This design was run with modified .lib files in place of the original ASAP7 PDK's. Gate delays, capacitances and power were changed (see the excerpt below), so these are not the results of the original ASAP7. The PDK's .lef, .gds and wire RC files are unchanged.

`src/rtl/imm_ext_pkg.sv`:
```
// Shared types for the immediate extender: mode encoding and occupancy width.
package imm_ext_pkg;

    localparam int unsigned MODE_W = 2;
    localparam int unsigned OCC_W  = 2;

    typedef enum logic [MODE_W-1:0] {
        IMM_SIGN = 2'b00,
        IMM_ZERO = 2'b01,
        IMM_LUI  = 2'b10,
        IMM_SHL2 = 2'b11
    } imm_mode_t;

    // Entries held = main valid + skid valid.
    function automatic logic [OCC_W-1:0] occ_count(input logic main_v, input logic skid_v);
        return {1'b0, main_v} + {1'b0, skid_v};
    endfunction

endpackage

```
`src/rtl/imm_ext_core.sv`:
```
// Purely combinational immediate widener: sign, zero, upper-load and branch-offset forms.
module imm_ext_core
    import imm_ext_pkg::*;
#(
    parameter int unsigned IN_W  = 16,
    parameter int unsigned OUT_W = 32
) (
    input  logic [IN_W-1:0]  imm,
    input  imm_mode_t        mode,
    output logic [OUT_W-1:0] ext_c
);

    localparam int unsigned EXT_W = OUT_W - IN_W;

    logic [OUT_W-1:0] sext;
    logic [OUT_W-1:0] zext;

    assign sext = {{EXT_W{imm[IN_W-1]}}, imm};
    assign zext = {{EXT_W{1'b0}}, imm};

    // LUI drops any immediate bits shifted past OUT_W; SHL2 truncates likewise.
    always_comb begin
        ext_c = sext;
        case (mode)
            IMM_SIGN: ext_c = sext;
            IMM_ZERO: ext_c = zext;
            IMM_LUI:  ext_c = zext << EXT_W;
            IMM_SHL2: ext_c = sext << 2;
        endcase
    end

endmodule

```
`src/rtl/imm_extend_pipe.sv`:
```
// Registered immediate extender with valid/ready handshake and a one-deep skid register.
module imm_extend_pipe
    import imm_ext_pkg::*;
#(
    parameter int unsigned IN_W  = 16,
    parameter int unsigned OUT_W = 32
) (
    input  logic              clk,
    input  logic              rst,
    input  logic              flush,
    input  logic              in_valid,
    output logic              in_ready,
    input  logic [IN_W-1:0]   in_imm,
    input  logic [MODE_W-1:0] in_mode,
    output logic              out_valid,
    input  logic              out_ready,
    output logic [OUT_W-1:0]  out_data,
    output logic [OCC_W-1:0]  occupancy
);

    if (OUT_W < IN_W + 2) begin : g_bad_width
        $error("imm_extend_pipe: OUT_W must be at least IN_W+2");
    end

    logic [OUT_W-1:0] ext_c;

    logic [OUT_W-1:0] main_q,       main_n;
    logic [OUT_W-1:0] skid_q,       skid_n;
    logic             out_valid_q,  out_valid_n;
    logic             skid_valid_q, skid_valid_n;
    logic             in_ready_q,   in_ready_n;
    logic [OCC_W-1:0] occ_q,        occ_n;

    logic accept;
    logic transfer;

    imm_ext_core #(
        .IN_W  (IN_W),
        .OUT_W (OUT_W)
    ) u_core (
        .imm   (in_imm),
        .mode  (imm_mode_t'(in_mode)),
        .ext_c (ext_c)
    );

    assign accept   = in_valid & in_ready_q;
    assign transfer = out_valid_q & out_ready;

    // Next-state: flush, skid drain, direct load, skid capture, drain to empty.
    always_comb begin
        main_n       = main_q;
        skid_n       = skid_q;
        out_valid_n  = out_valid_q;
        skid_valid_n = skid_valid_q;

        if (flush) begin
            out_valid_n  = 1'b0;
            skid_valid_n = 1'b0;
        end else if (skid_valid_q && transfer) begin
            main_n       = skid_q;
            skid_valid_n = 1'b0;
        end else if (accept && (!out_valid_q || transfer)) begin
            main_n      = ext_c;
            out_valid_n = 1'b1;
        end else if (accept && out_valid_q && !out_ready) begin
            skid_n       = ext_c;
            skid_valid_n = 1'b1;
        end else if (transfer) begin
            out_valid_n = 1'b0;
        end

        in_ready_n = !skid_valid_n;
        occ_n      = occ_count(out_valid_n, skid_valid_n);
    end

    always_ff @(posedge clk or posedge rst) begin
        if (rst) begin
            main_q       <= '0;
            skid_q       <= '0;
            out_valid_q  <= 1'b0;
            skid_valid_q <= 1'b0;
            in_ready_q   <= 1'b1;
            occ_q        <= '0;
        end else begin
            main_q       <= main_n;
            skid_q       <= skid_n;
            out_valid_q  <= out_valid_n;
            skid_valid_q <= skid_valid_n;
            in_ready_q   <= in_ready_n;
            occ_q        <= occ_n;
        end
    end

    assign in_ready  = in_ready_q;
    assign out_valid = out_valid_q;
    assign out_data  = main_q;
    assign occupancy = occ_q;

endmodule

```
`config.mk`:
```
export PLATFORM = asap7
export DESIGN_NAME = imm_extend_pipe
export DESIGN_NICKNAME = d
export VERILOG_FILES = /design/src/rtl/imm_ext_pkg.sv /design/src/rtl/imm_ext_core.sv /design/src/rtl/imm_extend_pipe.sv
export SDC_FILE = /design/constraint.sdc
export NUM_CORES = 1
export LEC_CHECK = 0
export ABC_AREA = 1
export BUFFER_PORTS_ARGS = -buffer_cell BUFx2_ASAP7_75t_R
export CAP_MARGIN = 15
export CORE_ASPECT_RATIO = 0.8
export CORE_MARGIN = 0.75
export CORE_UTILIZATION = 60
export CORNER = TC
export CTS_BUF_LIST = BUFx8_ASAP7_75t_R
export DETAILED_ROUTE_END_ITERATION = 10
export PLACE_DENSITY = 0.83
export SLEW_MARGIN = 30
export SYNTH_ARGS = -nofsm -noshare
export SYNTH_HDL_FRONTEND = slang
export SYNTH_SLANG_ARGS = --single-unit
export TC_NLDM_LIB_FILES = /design/modified/asap7sc7p5t_AO_RVT_TT_nldm_211120.lib /design/modified/asap7sc7p5t_INVBUF_RVT_TT_nldm_220122.lib /design/modified/asap7sc7p5t_OA_RVT_TT_nldm_211120.lib /design/modified/asap7sc7p5t_SIMPLE_RVT_TT_nldm_211120.lib /design/modified/asap7sc7p5t_SEQ_RVT_TT_nldm_220123.lib
```
`constraint.sdc`:
```
# times in ps, capacitances in fF
create_clock -name clk -period 480 [get_ports clk]
set_clock_uncertainty 10 [all_clocks]
set_input_delay 48 -clock clk [delete_from_list [all_inputs] [get_ports clk]]
set_output_delay 48 -clock clk [all_outputs]
set_load 10 [all_outputs]
```
`asap7_excerpts/config.mk`:
```
# From asap7/config.mk (excerpt)
# The design's config.mk overrides what is set with ?=.
export DONT_USE_CELLS          = *x1p*_ASAP7* *xp*_ASAP7*
export DONT_USE_CELLS          += SDF* ICG*
export IO_PLACER_H             ?= M4
export IO_PLACER_V             ?= M5
export PLACE_DENSITY ?= 0.60
export MIN_ROUTING_LAYER       ?= M2
export MIN_CLK_ROUTING_LAYER   ?= M4
export MAX_ROUTING_LAYER       ?= M7
```
`asap7_excerpts/tech.lef`:
```
# From asap7/lef/asap7_tech_1x_201209.lef (excerpt)
LAYER M2
  TYPE ROUTING ;
  DIRECTION HORIZONTAL ;
  WIDTH 0.018 ;
  PITCH 0.045 0.036 ;
END M2
LAYER M3
  TYPE ROUTING ;
  DIRECTION VERTICAL ;
  PITCH 0.036 ;
  WIDTH 0.018 ;
END M3
LAYER M4
  TYPE ROUTING ;
  DIRECTION HORIZONTAL ;
  PITCH 0.048 ;
  WIDTH 0.024 ;
END M4
LAYER M5
  TYPE ROUTING ;
  DIRECTION VERTICAL ;
  PITCH 0.048 ;
  WIDTH 0.024 ;
END M5
LAYER M6
  TYPE ROUTING ;
  DIRECTION HORIZONTAL ;
  PITCH 0.064 ;
  WIDTH 0.032 ;
END M6
LAYER M7
  TYPE ROUTING ;
  DIRECTION VERTICAL ;
  PITCH 0.064 ;
  WIDTH 0.032 ;
  TYPE ROUTING ;
  DIRECTION VERTICAL ;
END M7
# From asap7/lef/asap7sc7p5t_28_R_1x_220121a.lef (excerpt)
SITE asap7sc7p5t
  CLASS CORE ;
  SIZE 0.054 BY 0.270 ;
END asap7sc7p5t
```
`asap7_excerpts/setRC.tcl`:
```
# From asap7/setRC.tcl (excerpt)
# Resistance in kohm and capacitance in fF, per um of wire. Final timing uses extracted values instead.
set_layer_rc -layer M2 -resistance 4.62311E-02 -capacitance 1.84542E-01
set_layer_rc -layer M3 -resistance 3.63251E-02 -capacitance 1.53955E-01
set_layer_rc -layer M4 -resistance 2.03083E-02 -capacitance 1.89434E-01
set_layer_rc -layer M5 -resistance 1.93005E-02 -capacitance 1.71593E-01
set_layer_rc -layer M6 -resistance 1.18619E-02 -capacitance 1.76146E-01
set_layer_rc -layer M7 -resistance 1.25311E-02 -capacitance 1.47030E-01
set_wire_rc -signal -resistance 3.23151E-02 -capacitance 1.73323E-01
set_wire_rc -clock -resistance 5.13971E-02 -capacitance 1.44549E-01
```
`asap7_excerpts/modified/cells.lib`:
```
/* modified .lib (not the original values) */
/* Excerpt of the modified library that the flow read. It holds, for a selection of cell families,
   the type with the most instances after synthesis of run 1. It also covers part of the worst setup
   path after synthesis of run 1. Some of that path's arcs have their delay table, with only the
   index points near the path's slews and loads. Further tables are examples, with their first few
   index points only. Units and nominal conditions, the same in each file, are given once.
   Everything else is left out. */
/* /design/modified/asap7sc7p5t_AO_RVT_TT_nldm_211120.lib (modified) */
library (asap7sc7p5t_AO_RVT_TT_nldm_211120) {
  delay_model : table_lookup;
  capacitive_load_unit (1,ff);
  leakage_power_unit : "1pW";
  time_unit : "1ps";
  voltage_unit : "1V";
  input_threshold_pct_fall : 50;
  input_threshold_pct_rise : 50;
  nom_voltage : 0.7;
  output_threshold_pct_fall : 50;
  output_threshold_pct_rise : 50;
  slew_lower_threshold_pct_fall : 10;
  slew_lower_threshold_pct_rise : 10;
  slew_upper_threshold_pct_fall : 90;
  slew_upper_threshold_pct_rise : 90;
  lu_table_template (delay_template_7x7_x1) {
    variable_1 : input_net_transition;
    variable_2 : total_output_net_capacitance;
  }
  cell (AOI21x1_ASAP7_75t_R) {
    area : 0.11664;
    leakage_power () {
      value : 135.846;
    }
    pin (Y) {
      direction : output;
      function : "(!A1 * !B) + (!A2 * !B)";
      max_capacitance : 23.04;
      timing () {
        related_pin : "A1";
        timing_sense : negative_unate;
        timing_type : combinational;
        cell_rise (delay_template_7x7_x1) {
          index_1 ("20, 40, 80");
          index_2 ("5.76, 11.52");
          values ( \
            "43.7255, 72.8644", \
            "50.3848, 79.6194", \
            "62.6288, 93.541" \
          );
        }
      }
    }
    pin (A1) {
      direction : input;
      capacitance : 1.3684;
    }
    pin (A2) {
      direction : input;
      capacitance : 1.18485;
    }
    pin (B) {
      direction : input;
      capacitance : 1.39528;
    }
  }
}
/* /design/modified/asap7sc7p5t_INVBUF_RVT_TT_nldm_220122.lib (modified) */
library (asap7sc7p5t_INVBUF_RVT_TT_nldm_211120) {
  lu_table_template (delay_template_7x7_x1) {
    variable_1 : input_net_transition;
    variable_2 : total_output_net_capacitance;
  }
  cell (BUFx2_ASAP7_75t_R) {
    area : 0.0729;
    leakage_power () {
      value : 130.969;
    }
    pin (Y) {
      direction : output;
      function : "A";
      max_capacitance : 92.16;
    }
    pin (A) {
      direction : input;
      capacitance : 0.630449;
    }
  }
  cell (BUFx6f_ASAP7_75t_R) {
    area : 0.1458;
    pin (Y) {
      direction : output;
      function : "A";
      max_capacitance : 184.32;
      timing () {
        related_pin : "A";
        timing_sense : positive_unate;
        timing_type : combinational;
        cell_rise (delay_template_7x7_x1) {
          index_1 ("80, 160");
          index_2 ("5.76, 11.52, 23.04, 46.08");
          values ( \
            "45.0174, 50.7754, 61.3215, 81.7995", \
            "57.1584, 63.2095, 73.7908, 94.1714" \
          );
        }
      }
    }
    pin (A) {
      direction : input;
      capacitance : 1.41939;
    }
  }
  cell (INVx1_ASAP7_75t_R) {
    area : 0.04374;
    leakage_power () {
      value : 64.9717;
    }
    pin (Y) {
      direction : output;
      function : "!A";
      max_capacitance : 46.08;
      timing () {
        related_pin : "A";
        timing_sense : negative_unate;
        timing_type : combinational;
        cell_rise (delay_template_7x7_x1) {
          index_1 ("40, 80");
          index_2 ("5.76, 11.52, 23.04");
          values ( \
            "53.1493, 83.1423, 143.371", \
            "72.2451, 103.678, 163.63" \
          );
        }
      }
    }
    pin (A) {
      direction : input;
      capacitance : 0.700519;
    }
  }
}
/* /design/modified/asap7sc7p5t_OA_RVT_TT_nldm_211120.lib (modified) */
library (asap7sc7p5t_OA_RVT_TT_nldm_211120) {
  lu_table_template (delay_template_7x7_x1) {
    variable_1 : input_net_transition;
    variable_2 : total_output_net_capacitance;
  }
  power_lut_template (power_template_7x7_x1) {
    variable_1 : input_transition_time;
    variable_2 : total_output_net_capacitance;
  }
  cell (OAI21x1_ASAP7_75t_R) {
    area : 0.11664;
    leakage_power () {
      value : 161.098;
    }
    pin (Y) {
      direction : output;
      function : "(!A1 * !A2) + (!B)";
      max_capacitance : 46.08;
      timing () {
        related_pin : "A1";
        timing_sense : negative_unate;
        timing_type : combinational;
        cell_rise (delay_template_7x7_x1) {
          index_1 ("5, 10, 20");
          index_2 ("0.72, 1.44");
          values ( \
            "16.3239, 20.8266", \
            "18.7208, 23.2687", \
            "23.6924, 28.4763" \
          );
        }
      }
      internal_power () {
        related_pin : "B";
        when : "(!A1 * A2)";
        rise_power (power_template_7x7_x1) {
          index_1 ("5, 10");
          index_2 ("0.72, 1.44, 2.88");
          values ( \
            "0.268613, 0.271498, 0.276133", \
            "0.260788, 0.266014, 0.267913" \
          );
        }
      }
    }
    pin (A1) {
      direction : input;
      capacitance : 1.07903;
    }
    pin (A2) {
      direction : input;
      capacitance : 0.923922;
    }
    pin (B) {
      direction : input;
      capacitance : 1.21317;
    }
  }
}
/* /design/modified/asap7sc7p5t_SIMPLE_RVT_TT_nldm_211120.lib (modified) */
library (asap7sc7p5t_SIMPLE_RVT_TT_nldm_211120) {
  lu_table_template (delay_template_7x7_x1) {
    variable_1 : input_net_transition;
    variable_2 : total_output_net_capacitance;
  }
  power_lut_template (power_template_7x7_x1) {
    variable_1 : input_transition_time;
    variable_2 : total_output_net_capacitance;
  }
  cell (AND2x2_ASAP7_75t_R) {
    area : 0.08748;
    leakage_power () {
      value : 104.85;
    }
    pin (Y) {
      direction : output;
      function : "(A * B)";
      max_capacitance : 92.16;
      timing () {
        related_pin : "A";
        timing_sense : positive_unate;
        timing_type : combinational;
        cell_rise (delay_template_7x7_x1) {
          index_1 ("5, 10");
          index_2 ("1.44, 2.88, 5.76");
          values ( \
            "30.4135, 36.0217, 45.7655", \
            "32.3093, 37.9006, 47.6819" \
          );
        }
      }
    }
    pin (A) {
      direction : input;
      capacitance : 0.425327;
    }
    pin (B) {
      direction : input;
      capacitance : 0.463163;
    }
  }
  cell (NAND2x1_ASAP7_75t_R) {
    area : 0.08748;
    leakage_power () {
      value : 142.327;
    }
    pin (Y) {
      direction : output;
      function : "(!A) + (!B)";
      max_capacitance : 46.08;
      timing () {
        related_pin : "B";
        timing_sense : negative_unate;
        timing_type : combinational;
        cell_fall (delay_template_7x7_x1) {
          index_1 ("80, 160");
          index_2 ("1.44, 2.88, 5.76");
          values ( \
            "28.4459, 39.9271, 57.258", \
            "35.4054, 51.1587, 74.8896" \
          );
        }
      }
      internal_power () {
        related_pin : "B";
        rise_power (power_template_7x7_x1) {
          index_1 ("5, 10");
          index_2 ("0.72, 1.44, 2.88");
          values ( \
            "0.160933, 0.167335, 0.17252", \
            "0.154602, 0.159617, 0.165419" \
          );
        }
      }
    }
    pin (A) {
      direction : input;
      capacitance : 1.0793;
    }
    pin (B) {
      direction : input;
      capacitance : 1.07946;
    }
  }
  cell (NOR2x1_ASAP7_75t_R) {
    area : 0.08748;
    leakage_power () {
      value : 117.35;
    }
    pin (Y) {
      direction : output;
      function : "(!A * !B)";
      max_capacitance : 46.08;
    }
    pin (A) {
      direction : input;
      capacitance : 1.1816;
    }
    pin (B) {
      direction : input;
      capacitance : 1.20027;
    }
  }
  cell (NOR2x2_ASAP7_75t_R) {
    area : 0.1458;
    pin (Y) {
      direction : output;
      function : "(!A * !B)";
      max_capacitance : 92.16;
      timing () {
        related_pin : "B";
        timing_sense : negative_unate;
        timing_type : combinational;
        cell_fall (delay_template_7x7_x1) {
          index_1 ("40, 80, 160");
          index_2 ("1.44, 2.88");
          values ( \
            "22.0479, 28.2303", \
            "29.1094, 37.3863", \
            "38.8856, 50.1241" \
          );
        }
      }
    }
    pin (A) {
      direction : input;
      capacitance : 2.27833;
    }
    pin (B) {
      direction : input;
      capacitance : 2.41998;
    }
  }
  cell (OR3x1_ASAP7_75t_R) {
    area : 0.08748;
    leakage_power () {
      value : 81.9928;
    }
    pin (Y) {
      direction : output;
      function : "(A) + (B) + (C)";
      max_capacitance : 46.08;
      timing () {
        related_pin : "A";
        timing_sense : positive_unate;
        timing_type : combinational;
        cell_rise (delay_template_7x7_x1) {
          index_1 ("5, 10");
          index_2 ("0.72, 1.44");
          values ( \
            "18.4935, 22.7473", \
            "20.8228, 25.0685" \
          );
        }
      }
    }
    pin (A) {
      direction : input;
      capacitance : 0.680235;
    }
    pin (B) {
      direction : input;
      capacitance : 0.636021;
    }
    pin (C) {
      direction : input;
      capacitance : 0.63635;
    }
  }
  cell (TIEHIx1_ASAP7_75t_R) {
    area : 0.04374;
    leakage_power () {
      value : 0.911906;
    }
    pin (H) {
      direction : output;
      function : "1";
    }
  }
}
/* /design/modified/asap7sc7p5t_SEQ_RVT_TT_nldm_220123.lib (modified) */
library (asap7sc7p5t_SEQ_RVT_TT_nldm_220123) {
  lu_table_template (delay_template_7x7) {
    variable_1 : input_net_transition;
    variable_2 : total_output_net_capacitance;
  }
  power_lut_template (passive_power_template_7x1) {
    variable_1 : input_transition_time;
  }
  cell (DFFASRHQNx1_ASAP7_75t_R) {
    area : 0.37908;
    leakage_power () {
      value : 314.525;
    }
    pin (QN) {
      direction : output;
      function : "IQN";
      max_capacitance : 46.08;
      timing () {
        related_pin : "CLK";
        timing_sense : non_unate;
        timing_type : rising_edge;
        cell_fall (delay_template_7x7) {
          index_1 ("5, 10");
          index_2 ("1.44, 2.88");
          values ( \
            "76.1542, 88.0531", \
            "78.4138, 90.3185" \
          );
        }
      }
    }
    pin (CLK) {
      direction : input;
      capacitance : 0.486044;
      internal_power () {
        when : "(!D * !RESETN * !SETN * !QN)";
        rise_power (passive_power_template_7x1) {
          index_1 ("5, 10");
          values ( \
            "0.205601, 0.203363" \
          );
        }
      }
    }
    pin (D) {
      direction : input;
      capacitance : 0.589763;
    }
    pin (RESETN) {
      direction : input;
      capacitance : 0.776779;
    }
    pin (SETN) {
      direction : input;
      capacitance : 1.13342;
    }
    ff (IQN,IQNN) {
      clear : "!SETN";
      clocked_on : "CLK";
      next_state : "!D";
      preset : "!RESETN";
    }
  }
}
```
(results with the modified .lib)
Yosys cells after proc, flatten, opt, wreduce, memory -nomap -nowiden. Index checks and enable logic that the tools add are counted. Widths: inputs -> output; s select.

Add/sub/neg operators: 1. Equality and inequality tests: 3. Mux-type cells: 12. Bitwise operators: 5. Reduce and logical (&&, ||, !) cells: 12.

Operators by type and width (number): $pmux 32 s4 (1); $mux 32 (2); $mux 1 (9); $eq 2x2->1 const B (2); $logic_and 1x1->1 (4); $reduce_and 4->1 (1); $logic_not 1->1 (3); $not 1->1 (3); $add 1x1->2 (1); $and 1x1->1 (2); $eq 2x1->1 const B (1); $logic_not 2->1 (1); $reduce_and 2->1 (1); $reduce_bool 2->1 (1); $logic_or 1x1->1 (1).

Bits in registers: 69. Input bits: 23. Output and inout bits: 36. Logic and storage cells: 39.

Depth between registers and ports, before layout. Gate-level depths: netlist of run 1.

Depth in word-level cells: 8. Gate-level depth with buffers: 8. Depth with buffers taken out: 7.

Hierarchy. A second synthesis of run 1 with hierarchy kept.

Cell total of the unflattened synthesis: 596. Area total of the unflattened synthesis: 73.192 um^2.

Modules (own cells, without submodules): imm_extend_pipe (times used 1, cells each 518, area an instance 64.444 um^2, sequential area each 26.157 um^2); imm_ext_core (times used 1, cells each 78, area an instance 8.748 um^2, sequential area each 0.000 um^2).

Worst setup path before layout of run 1. Ideal clock, no wire load.

Path type: register -> register. From: register in_ready_q (netlist: in_ready). To: register main_q[0] (netlist: out_data[0]). Setup time: 34.0 ps. Arrival: 403.2 ps. Data required time: 436.0 ps. Slack: 32.7 ps. Stages on the path, launching flop included: 7. Buffers on the path: 1. Clock period less this slack: 447.3 ps. Cell sequence: DFFASRHQNx1 INVx1 NAND2x1 AOI21x1 BUFx6f NOR2x2 AOI21x1.

Word-level cells in the longest chain between the ends: 4.

RTL lines: start: declaration (line imm_extend_pipe.sv:31) `logic in_ready_q, in_ready_n;`; start signal: assignment (line imm_extend_pipe.sv:89) `in_ready_q <= in_ready_n;`; $and 1x1->1 (line imm_extend_pipe.sv:46) `assign accept = in_valid & in_ready_q;`; $logic_and 1x1->1 (line imm_extend_pipe.sv:62) `end else if (accept && (!out_valid_q || transfer)) begin`; $reduce_bool 2->1 (no source line); $reduce_and 2->1 (no source line); end signal: assignment (line imm_extend_pipe.sv:85) `main_q <= main_n;`; end: declaration (line imm_extend_pipe.sv:27) `logic [OUT_W-1:0] main_q, main_n;`.

Every way passes these cells. A chain may end at the register's enable or synchronous reset.

Worst setup path in the final report of run 1.
From: register out_valid_q (netlist: out_valid). To: register main_q[20] (netlist: out_data[20]).

Word-level cells in the longest chain between the ends: 5. Elaborated cells on any way between the ends: 8. Classes of those cells: mux (1); bitwise (1); reduce/logical (6).

RTL lines: start: declaration (line imm_extend_pipe.sv:29) `logic out_valid_q, out_valid_n;`; start signal: assignment (line imm_extend_pipe.sv:87) `out_valid_q <= out_valid_n;`; $and 1x1->1 or $logic_not 1->1 (tied branches) (line imm_extend_pipe.sv:47, imm_extend_pipe.sv:62); $logic_or 1x1->1 (line imm_extend_pipe.sv:62); $logic_and 1x1->1 (line imm_extend_pipe.sv:62); $reduce_bool 2->1 (no source line); $reduce_and 2->1 (no source line).

Parallel ways exist; a longest one is shown, timed or not.

Cells and area after synthesis of run 1, for the excerpt's cell types.
Cells by type: OAI21x1 (number 105, area 12.247 um^2); NAND2x1 (number 97, area 8.486 um^2); DFFASRHQNx1 (number 69, area 26.157 um^2); INVx1 (number 62, area 2.712 um^2); NOR2x1 (number 37, area 3.237 um^2); BUFx2 (number 18, area 1.312 um^2); AOI21x1 (number 8, area 0.933 um^2); BUFx6f (number 5, area 0.729 um^2); NOR2x2 (number 5, area 0.729 um^2); AND2x2 (number 4, area 0.350 um^2); OR3x1 (number 1, area 0.087 um^2); TIEHIx1 (number 1, area 0.044 um^2); other types (12) (number 48, area 6.401 um^2); total (number 460, area 63.423 um^2).

Slew, load and delay along the worst setup path after synthesis of run 1. Ideal clock, no wire load.

Path type: register -> register. Clock arrival at the launching flip-flop: 0.0 ps.

Arc by arc: DFFASRHQNx1 (pins CLK to QN, transitions rise to fall, slew at the input 0.0 ps, load capacitance 1.88 fF, arc delay 77.5 ps); INVx1 (pins A to Y, transitions fall to rise, slew at the input 40.5 ps, load capacitance 11.08 fF, arc delay 81.1 ps); NAND2x1 (pins B to Y, transitions rise to fall, slew at the input 133.2 ps, load capacitance 3.26 fF, arc delay 50.2 ps); AOI21x1 (pins A1 to Y, transitions fall to rise, slew at the input 63.5 ps, load capacitance 10.72 fF, arc delay 83.6 ps); BUFx6f (pins A to Y, transitions rise to rise, slew at the input 130.2 ps, load capacitance 16.97 fF, arc delay 63.6 ps); NOR2x2 (pins B to Y, transitions rise to fall, slew at the input 41.7 ps, load capacitance 1.39 fF, arc delay 22.1 ps); AOI21x1 (pins B to Y, transitions fall to rise, slew at the input 46.7 ps, load capacitance 0.59 fF, arc delay 25.0 ps).

Arrival: 403.2 ps. Data required time: 436.0 ps. Slack: 32.7 ps.

(results with the modified .lib)
==> reports/metrics.cfg, run 1 <==
[outcome]
status=finished clean

[synthesis]
synth_largest_area_cell=DFFASRHQNx1
syn_avg_cell_area_sq_um=0.138
synth_top_area_share=0.412
synth_area_sq_um=63.4
synth-seq-cells=69
async_flop_share=1.00
synthTopCellsByArea=DFFASRHQNx1, OAI21x1, NAND2x1
synth-main-ff-cell=DFFASRHQNx1
yosysWarningCount=1
synth_seq_area_share=0.412
ys_types=24
synthCells=460

[worst_setup_path]
worst_path_largest_cell_delay_ps=110
r2r_slack_ps=29
arrival_ps=487
cp_num_buf_inv=2
cpLargestDelayFamily=simple AND/OR/NAND/NOR gates
slowest_stage=DFFASRHQNx1
critPathCaptureType=flop
cp_common_cell=NAND2x1
start_kind=flop
worstSetupPathType=reg2reg
required_ps=516
crit_chain=NOR2x2 -> NAND2x2 -> INVx3 -> BUFx6f -> NAND2x1 -> NAND2x1 -> OAI21x1
path_max_fanout=15

[cts]
clockRootBuffer=BUFx8
postCtsResizedCells=0
cts_tree=built
cts_inserted_buffers=9
clk_latency_ps=73
clock_sinks=69
clock_path_buffers=2
htreeDepth=3
clk_pin_slew_ps=19
post-cts-setup-buffer-count=0
hold_buffers=0

[floorplan]
die-area_sq_um=139
fp.dieW_um=13.0
start_util=0.622
io_pins=59
core_sq_um=102
fp-row-count=33
die_h_um=10.7

[sta]
hold_violations=0
maxSlewViolCount=0
relSlewSlack=0.378
max_freq_mhz=2220
post-route-min-period_ps=451
setup-tns-final_ps=0
setup_viol=0
finalCritPeriodShare=0.940
hold-worst-slack_ps=4.82
worst_slew_pin_slew_ps=199
rsz0062_at_grt=false

[global_routing]
track_usage=0.110
grt_max_degree=48
grt_pass1_vias=4057
grt_pass1_wl_um=1900
globalRouteOverflowTotal=0

[power]
p_int_uw=239
power_uw=467
seq_power_share=0.371
combPwrFrac=0.388
power_switching_uw=228
p_sw_frac=0.487
cellLeakagePower_nw=57.3
ir_drop_mv=1.63
power_density_nw_per_um2=6330
power.share.clock=0.241

[drt]
route.detailed.drc=0
vias_per_cell=6.53
wirelength_um=1140
vias=4259
drt-initial-drc-count=85
antenna_left=0
first_pass_iters=4
post_drt_wl_per_cell_um=1.75

[final_layout]
antennaDiodeCount=0
finalNetCount=607
area_delta_synth_final_pct=16.3
layout-drive-gt1-share=0.179
n_fill_cell=539

[worst_hold_path]
hp-class=in2async

[place]
dp_hpwl_um=876
place_congestion=0.594
io_buffers=58

[run]
maxCapViolations=0

[power groups by stage]
stage / clock network, mW / logic, mW / registers (mW)
floorplan: 0 / 0.154 / 0.174
global placement: 0 / 0.178 / 0.175
detailed placement: 0 / 0.181 / 0.176
CTS: 0.115 / 0.182 / 0.173
global route: 0.119 / 0.189 / 0.175
finish: 0.113 / 0.181 / 0.173
[area by class of cell]
type                       count  area, sq um  area share
clock inverter                 3        0.175     0.00237
tap                           66         1.92      0.0261
multi-input combinational    294         31.5       0.428
timing repair buffer          76         6.21      0.0842
sequential                    69         26.2       0.355
tie                           69         3.02      0.0409
inverter                      65         2.96      0.0401
clock buffer                  10         1.75      0.0237
[cells in the mapped netlist, drive strengths merged, types with 2 or more instances]
cell / instances
INV: 65
NAND3: 17
AOI21: 8
OAI22: 12
NOR2: 42
BUF: 31
NAND2: 98
OAI21: 105
AND3: 2
AO21: 2
DFFASRHQN: 69
AND2: 4
[stage by stage]
| stage | worst slack [ps] | cell area (sq um) | cells | utilization |
|---|---|---|---|---|
| global route | 15.6 | 73.7 | 652 | 0.723 |
| floorplan | 27.0 | 66.4 | 528 | - |
| finish | 28.9 | 73.7 | 652 | 0.723 |
| CTS | 31.8 | 73.7 | 652 | 0.723 |
| global placement | 43.1 | 71.5 | 635 | 0.701 |
| detailed placement | 36.4 | 71.8 | 639 | 0.704 |
[worst reg2reg max path, stage by stage, from the launching register on]
cell and delay, ps:
DFFASRHQNx1 110, NOR2x2 50, NAND2x2 55, INVx3 57, BUFx6f 64, NAND2x1 31, NAND2x1 19, OAI21x1 27
[kinds of logic after synthesis]
group	after synthesis	synth area share
compound gates	129	0.243
buf+inv	96	0.0897
flops	69	0.412
other cells	1	0.000690
simple gates	165	0.254
[layer usage]
| metal | routed length (um) | track usage | part of all wire |
|---|---|---|---|
| M2 | 395 | 0.250 | 0.35 |
| M3 | 579 | 0.223 | 0.51 |
| M4 | 113 | 0.0292 | 0.099 |
| M5 | 55 | 0.0360 | 0.048 |
| M6 | 0 | 0 | 0 |
| M7 | 0 | 0 | 0 |
[final timing paths]
path / startpoint / end / cells after the start
hold reg to reg: skid_q[4] / skid_q[4] / 1
max in group asynchronous: rst / out_data[10] / 3
hold / removal: rst / out_data[29] / 2
setup reg to reg: out_valid / out_data[20] / 7
min in group clk: flush / skid_valid_q / 2
setup / recovery: out_valid / out_data[20] / 7
[sequential cells by signal (all words and copies together) (netlist names)]
name,cells
occupancy,2
skid_valid_q,1
in_ready,1
out_valid,1
out_data,32
skid_q,32
[placed cells by master (no fill, tap or decap), drive strengths merged]
cell and n:
AND2 4, AO21 2, NOR2 42, AND3 2, NAND3 17, DFFASRHQN 69, OA21 1, INV 68
OR3 1, NOR3 1, AO31 1, BUF 86, AOI21 8, TIEHI 69, NAND2 98, OAI22 12
OAI21 105
Note: power is estimated with default switching activity, not from simulation.
==> run 2, diff against run 1 <==
--- a/config.mk
+++ b/config.mk
@@ -10,11 +10,11 @@
 export CAP_MARGIN = 15
 export CORE_ASPECT_RATIO = 0.8
 export CORE_MARGIN = 0.75
-export CORE_UTILIZATION = 60
+export CORE_UTILIZATION = 65
 export CORNER = TC
 export CTS_BUF_LIST = BUFx8_ASAP7_75t_R
 export DETAILED_ROUTE_END_ITERATION = 10
-export PLACE_DENSITY = 0.83
+export PLACE_DENSITY = 0.89
 export SLEW_MARGIN = 30
 export SYNTH_ARGS = -nofsm -noshare
 export SYNTH_HDL_FRONTEND = slang
==> constraint.sdc (replaced) <==
# times in ps, capacitances in fF
create_clock -name clk -period 540 [get_ports clk]
set_clock_uncertainty 10 [all_clocks]
set_input_delay 54 -clock clk [delete_from_list [all_inputs] [get_ports clk]]
set_output_delay 54 -clock clk [all_outputs]
set_load 10 [all_outputs]
(results with the modified .lib)
==> run 2 against run 1 <==
Compared with the run above: final area did not move; final cell count fell by 0.15%; flip-flop and latch count unchanged; combinational power down 11%; largest cell class unchanged.
==> reports/metrics.cfg, run 2 (synthesis gave the netlist of run 1 again) <==
[final_layout]
most-common-layout-cells=OAI21x1, NAND2x1, DFFASRHQNx1, TIEHIx1, INVx1  ; unchanged
antennaDiodeCount=0  ; unchanged
fin_cells=651  ; was 652
final_common_cell=OAI21x1  ; unchanged
utilization=0.775  ; was 0.723
finalNetCount=606  ; was 607
area_delta_synth_final_pct=16.3  ; unchanged
n_fill_cell=430  ; was 539
fin_area_sq_um=73.7  ; unchanged
layout-drive-gt1-share=0.181  ; was 0.179

[global_routing]
track_usage=0.114  ; was 0.110
grt_max_degree=41  ; was 48
grt_pass1_wl_um=1920  ; was 1900 um
globalRouteOverflowTotal=0  ; unchanged
grt_pass1_vias=4029  ; was 4057

[floorplan]
start_util=0.666  ; was 0.622
core_sq_um=95.2  ; was 102 sq um
fp-row-count=32  ; was 33
die_h_um=10.3  ; was 10.7 um
io_pins=59  ; unchanged
fp.dieW_um=12.5  ; was 13.0 um
die-area_sq_um=130  ; was 139 sq um

[cts]
clockRootBuffer=BUFx8  ; unchanged
postCtsResizedCells=0  ; unchanged
clock_sinks=69  ; unchanged
clk_latency_ps=75  ; was 73 ps
cts_tree=built  ; unchanged
htreeDepth=3  ; unchanged
post-cts-setup-buffer-count=0  ; unchanged
hold_buffers=0  ; unchanged
clock_path_buffers=2  ; unchanged
cts_inserted_buffers=9  ; unchanged
clk_pin_slew_ps=22  ; was 19 ps

[sta]
rsz0062_at_grt=false  ; unchanged
finalWorstSetupSlack_ps=72.4  ; was 28.9 ps
relSlewSlack=0.418  ; was 0.378
hold_violations=0  ; unchanged
post-route-min-period_ps=468  ; was 451 ps
max_freq_mhz=2140  ; was 2220 MHz
setup_viol=0  ; unchanged
setup-tns-final_ps=0  ; unchanged
maxSlewViolCount=0  ; unchanged
worst_slew_pin_slew_ps=186  ; was 199 ps
finalCritPeriodShare=0.866  ; was 0.940

[drt]
vias_per_cell=6.45  ; was 6.53
route.detailed.drc=0  ; unchanged
vias=4201  ; was 4259
antenna_left=0  ; unchanged
drt-initial-drc-count=85  ; unchanged
post_drt_wl_per_cell_um=1.74  ; was 1.75 um
first_pass_iters=4  ; unchanged
wirelength_um=1130  ; was 1140 um

[place]
io_buffers=58  ; unchanged
post-place-ws_ps=85.6  ; was 36.4 ps
dp.cells=633  ; was 639
post_dp_cell_area_sq_um=71.5  ; was 71.8 sq um
dp_hpwl_um=852  ; was 876 um
place_congestion=0.605  ; was 0.594

[power]
cellLeakagePower_nw=57.4  ; was 57.3 nW
ir_drop_mv=2.63  ; was 1.63 mV
power_density_nw_per_um2=5700  ; was 6330 nW/um^2

[run]
maxCapViolations=0  ; unchanged

[worst_setup_path]
worstSetupPathType=reg2reg  ; unchanged
start_kind=flop  ; unchanged
critPathCaptureType=flop  ; unchanged
required_ps=577  ; was 516 ps
path_max_fanout=27  ; was 15
arrival_ps=504  ; was 487 ps

[outcome]
status=finished clean  ; unchanged

[worst_hold_path]
hp-class=in2reg  ; was in2async

==> run 2: cell types whose count changed in the layout (fill, tap and decap cells not counted), sizes merged <==
| cell | previous run | this run |
|---|---|---|
| BUF | 86 | 84 |
| INV | 68 | 71 |
==> run 2: final timing paths <==
kind | startpoint | endpoint | slack, ps | cells past startpoint
hold / removal | flush | skid_valid_q | 14 | 2
max in group asynchronous | rst | out_data[9] | 341 | 4
min in group asynchronous | rst | out_data[27] | 26 | 3
setup / recovery | out_valid | out_data[24] | 72 | 7
setup reg to reg | out_valid | out_data[24] | 72 | 7
hold reg to reg | skid_q[17] | skid_q[17] | 72 | 1
==> run 2: area by class of cell <==
| cell class | count | area (sq um) | area share |
|---|---|---|---|
| multi-input combinational | 294 | 31.5 | 0.428 |
| sequential | 69 | 26.2 | 0.355 |
| timing repair buffer | 75 | 6.17 | 0.0836 |
| tie | 69 | 3.02 | 0.0409 |
| inverter | 65 | 2.96 | 0.0401 |
| tap | 64 | 1.87 | 0.0253 |
| clock buffer | 9 | 1.57 | 0.0214 |
| clock inverter | 6 | 0.452 | 0.00613 |
==> run 2: per-layer routing <==
metal	track usage	wire, um
M7	0	0
M2	0.244	379
M3	0.237	605
M5	0.0396	45
M6	0	0
M4	0.0323	104
==> run 2: worst max-delay path, stage by stage (launching register included) <==
cell and delay (ps):
DFFASRHQNx1 113, NOR2x2 50, NAND2x2 54, INVx3 49, BUFx6f 59, NAND2x1 39
NAND2x1 21, OAI21x1 27
==> run 2: power breakdown <==
group	total, mW	internal (mW)	switching, mW
Combinational	0.161	0.0367	0.124
Sequential	0.154	0.130	0.0232
Clock	0.106	0.0438	0.0619
==> run 2: per-stage QoR <==
| stage | total power, mW | hold slack [ps] |
|---|---|---|
| floorplan | 0.291 | 53.7 |
| global placement | 0.314 | 72.5 |
| CTS | 0.422 | 2.96 |
| finish | 0.420 | 13.7 |
| detailed placement | 0.318 | 73.4 |
| global route | 0.437 | 13.6 |
==> run 3, diff against run 2 <==
--- a/config.mk
+++ b/config.mk
@@ -8,7 +8,7 @@
 export ABC_AREA = 1
 export BUFFER_PORTS_ARGS = -buffer_cell BUFx2_ASAP7_75t_R
 export CAP_MARGIN = 15
-export CORE_ASPECT_RATIO = 0.8
+export CORE_ASPECT_RATIO = 1.1
 export CORE_MARGIN = 0.75
 export CORE_UTILIZATION = 65
 export CORNER = TC
(results with the modified .lib)
==> run 3 against run 2 <==
Compared with the run above: combinational power about the same; total power about the same; critical path depth unchanged; critical path type unchanged; clock-buffer cell count is the same; final area fell by 0.20%; critical endpoint is now out_data[11]; die area fell by 0.10%; non-clock buffer count decreased by 2; highest routed layer unchanged; sequential power barely moved.
==> reports/metrics.cfg, run 3 (synthesis gave the netlist of run 1 again) <==
[worst_hold_path]
min_delay_worst_endpoint=skid_valid_q  ; unchanged
worstHoldPathCells=2  ; unchanged
hp-class=in2reg  ; unchanged
hp-start=flush  ; unchanged

[final_layout]
area_delta_synth_final_pct=16.0  ; was 16.3%
utilization=0.763  ; was 0.775
final_common_cell=OAI21x1  ; unchanged
fin_area_sq_um=73.6  ; was 73.7 sq um
finalNetCount=604  ; was 606
layout-drive-gt1-share=0.179  ; was 0.181
most-common-layout-cells=OAI21x1, NAND2x1, DFFASRHQNx1, TIEHIx1, INVx1  ; unchanged
antennaDiodeCount=0  ; unchanged

[power]
power_density_nw_per_um2=5710  ; was 5700 nW/um^2
cellLeakagePower_nw=56.1  ; was 57.4 nW
ir_drop_mv=2.42  ; was 2.63 mV
power_uw=420  ; about the same

[cts]
cts_inserted_buffers=9  ; unchanged
htreeDepth=3  ; unchanged
clk_pin_slew_ps=21  ; was 22 ps
postCtsResizedCells=0  ; unchanged
post-cts-setup-buffer-count=0  ; unchanged
clk_latency_ps=75  ; about the same
clock_sinks=69  ; unchanged
clockRootBuffer=BUFx8  ; unchanged
cts_tree=built  ; unchanged
clock_path_buffers=2  ; unchanged

[global_routing]
grt_max_degree=62  ; was 41
track_usage=0.117  ; was 0.114
globalRouteOverflowTotal=0  ; unchanged
grt_pass1_vias=4036  ; was 4029
grt_pass1_wl_um=1920  ; about the same

[place]
place_congestion=0.545  ; was 0.605
post_dp_cell_area_sq_um=71.3  ; was 71.5 sq um
dp_hpwl_um=850  ; was 852 um
io_buffers=58  ; unchanged

[outcome]
status=finished clean  ; unchanged

[worst_setup_path]
r2r_cells=7  ; unchanged
path_max_fanout=28  ; was 27
critPathCaptureType=flop  ; unchanged
r2r_slack_ps=80  ; was 72 ps
worstReg2RegEnd=out_data[11]  ; was out_data[24]
arrival_ps=496  ; was 504 ps
worstSetupPathType=reg2reg  ; unchanged
reg2reg_from=out_valid  ; unchanged
required_ps=576  ; was 577 ps
start_kind=flop  ; unchanged

[floorplan]
io_pins=59  ; unchanged
fp-row-count=38  ; was 32
core_sq_um=96.4  ; was 95.2 sq um
start_util=0.658  ; was 0.666
die_h_um=11.9  ; was 10.3 um
die-area_sq_um=129  ; was 130 sq um
fp.dieW_um=10.9  ; was 12.5 um

[drt]
post_drt_wl_per_cell_um=1.73  ; was 1.74 um
wirelength_um=1150  ; was 1130 um
vias=4321  ; was 4201
drt-initial-drc-count=104  ; was 85
wl_m3_um=611  ; was 605 um
first_pass_iters=4  ; unchanged
vias_per_cell=6.53  ; was 6.45
route.detailed.drc=0  ; unchanged
wl_m2_um=385  ; was 379 um
wl_m4_um=105  ; was 104 um
antenna_left=0  ; unchanged

[sta]
rsz0062_at_grt=false  ; unchanged
max_freq_mhz=2180  ; was 2140 MHz
setup_viol=0  ; unchanged
finalCritPeriodShare=0.851  ; was 0.866
hold_violations=0  ; unchanged
relSlewSlack=0.392  ; was 0.418
worst_slew_pin_slew_ps=194  ; was 186 ps
maxSlewViolCount=0  ; unchanged
post-route-min-period_ps=460  ; was 468 ps
setup-tns-final_ps=0  ; unchanged

[run]
maxCapViolations=0  ; unchanged

==> run 3: metal layers <==
layer | share of wire | global-route usage
M2 | 0.34 | 0.252
M3 | 0.53 | 0.251
M4 | 0.092 | 0.0304
M5 | 0.038 | 0.0379
M6 | 0 | 0
M7 | 0 | 0
==> run 3: cell type report <==
| class | count | area [sq um] |
|---|---|---|
| fill | 475 | 22.8 |
| multi-input combinational | 294 | 31.5 |
| clock buffer | 9 | 1.57 |
| tie | 69 | 3.02 |
| clock inverter | 7 | 0.481 |
| inverter | 65 | 2.96 |
| timing repair buffer | 73 | 5.64 |
| sequential | 69 | 26.2 |
| tap | 76 | 2.22 |
==> run 3: where the power goes <==
part	switching (mW)	internal, mW
Clock	0.0616	0.0438
Combinational	0.124	0.0365
Sequential	0.0236	0.130
Total	0.210	0.211
==> run 3: worst max path at each step <==
stage	end	startpoint
after CTS	out_data[3]	out_valid
after global routing	out_data[11]	out_valid
after global placement	out_data[13]	out_valid
final	out_data[11]	out_valid
after detailed placement	out_data[26]	in_mode[1]
after floorplan	in_ready	rst
==> run 3: worst max-delay path, cell delays in order, from the launching register on <==
cell	delay (ps)
DFFASRHQNx1	111
NOR2x2	49
NAND2x2	54
INVx3	21
BUFx3	77
NAND2x1	48
NAND2x1	22
OAI21x1	29
==> run 3: per-stage QoR <==
step | setup WS [ps] | hold slack (ps) | cells
6_report | 80.3 | 15.6 | 662
5_1_grt | 67.7 | 14.0 | 662
4_1_cts | 83.5 | 14.1 | 660
3_5_place_dp | 87.2 | 73.5 | 643
3_3_place_gp | 98.1 | 72.9 | 641
2_1_floorplan | 81.0 | 53.7 | 528
==> run 3: repair_timing <==
action / 4_1_cts / 5_1_grt
endpoints found under the setup margin: 0 / 0
hold endpoints to repair: 13 / 0
hold buffers: 1 / 0
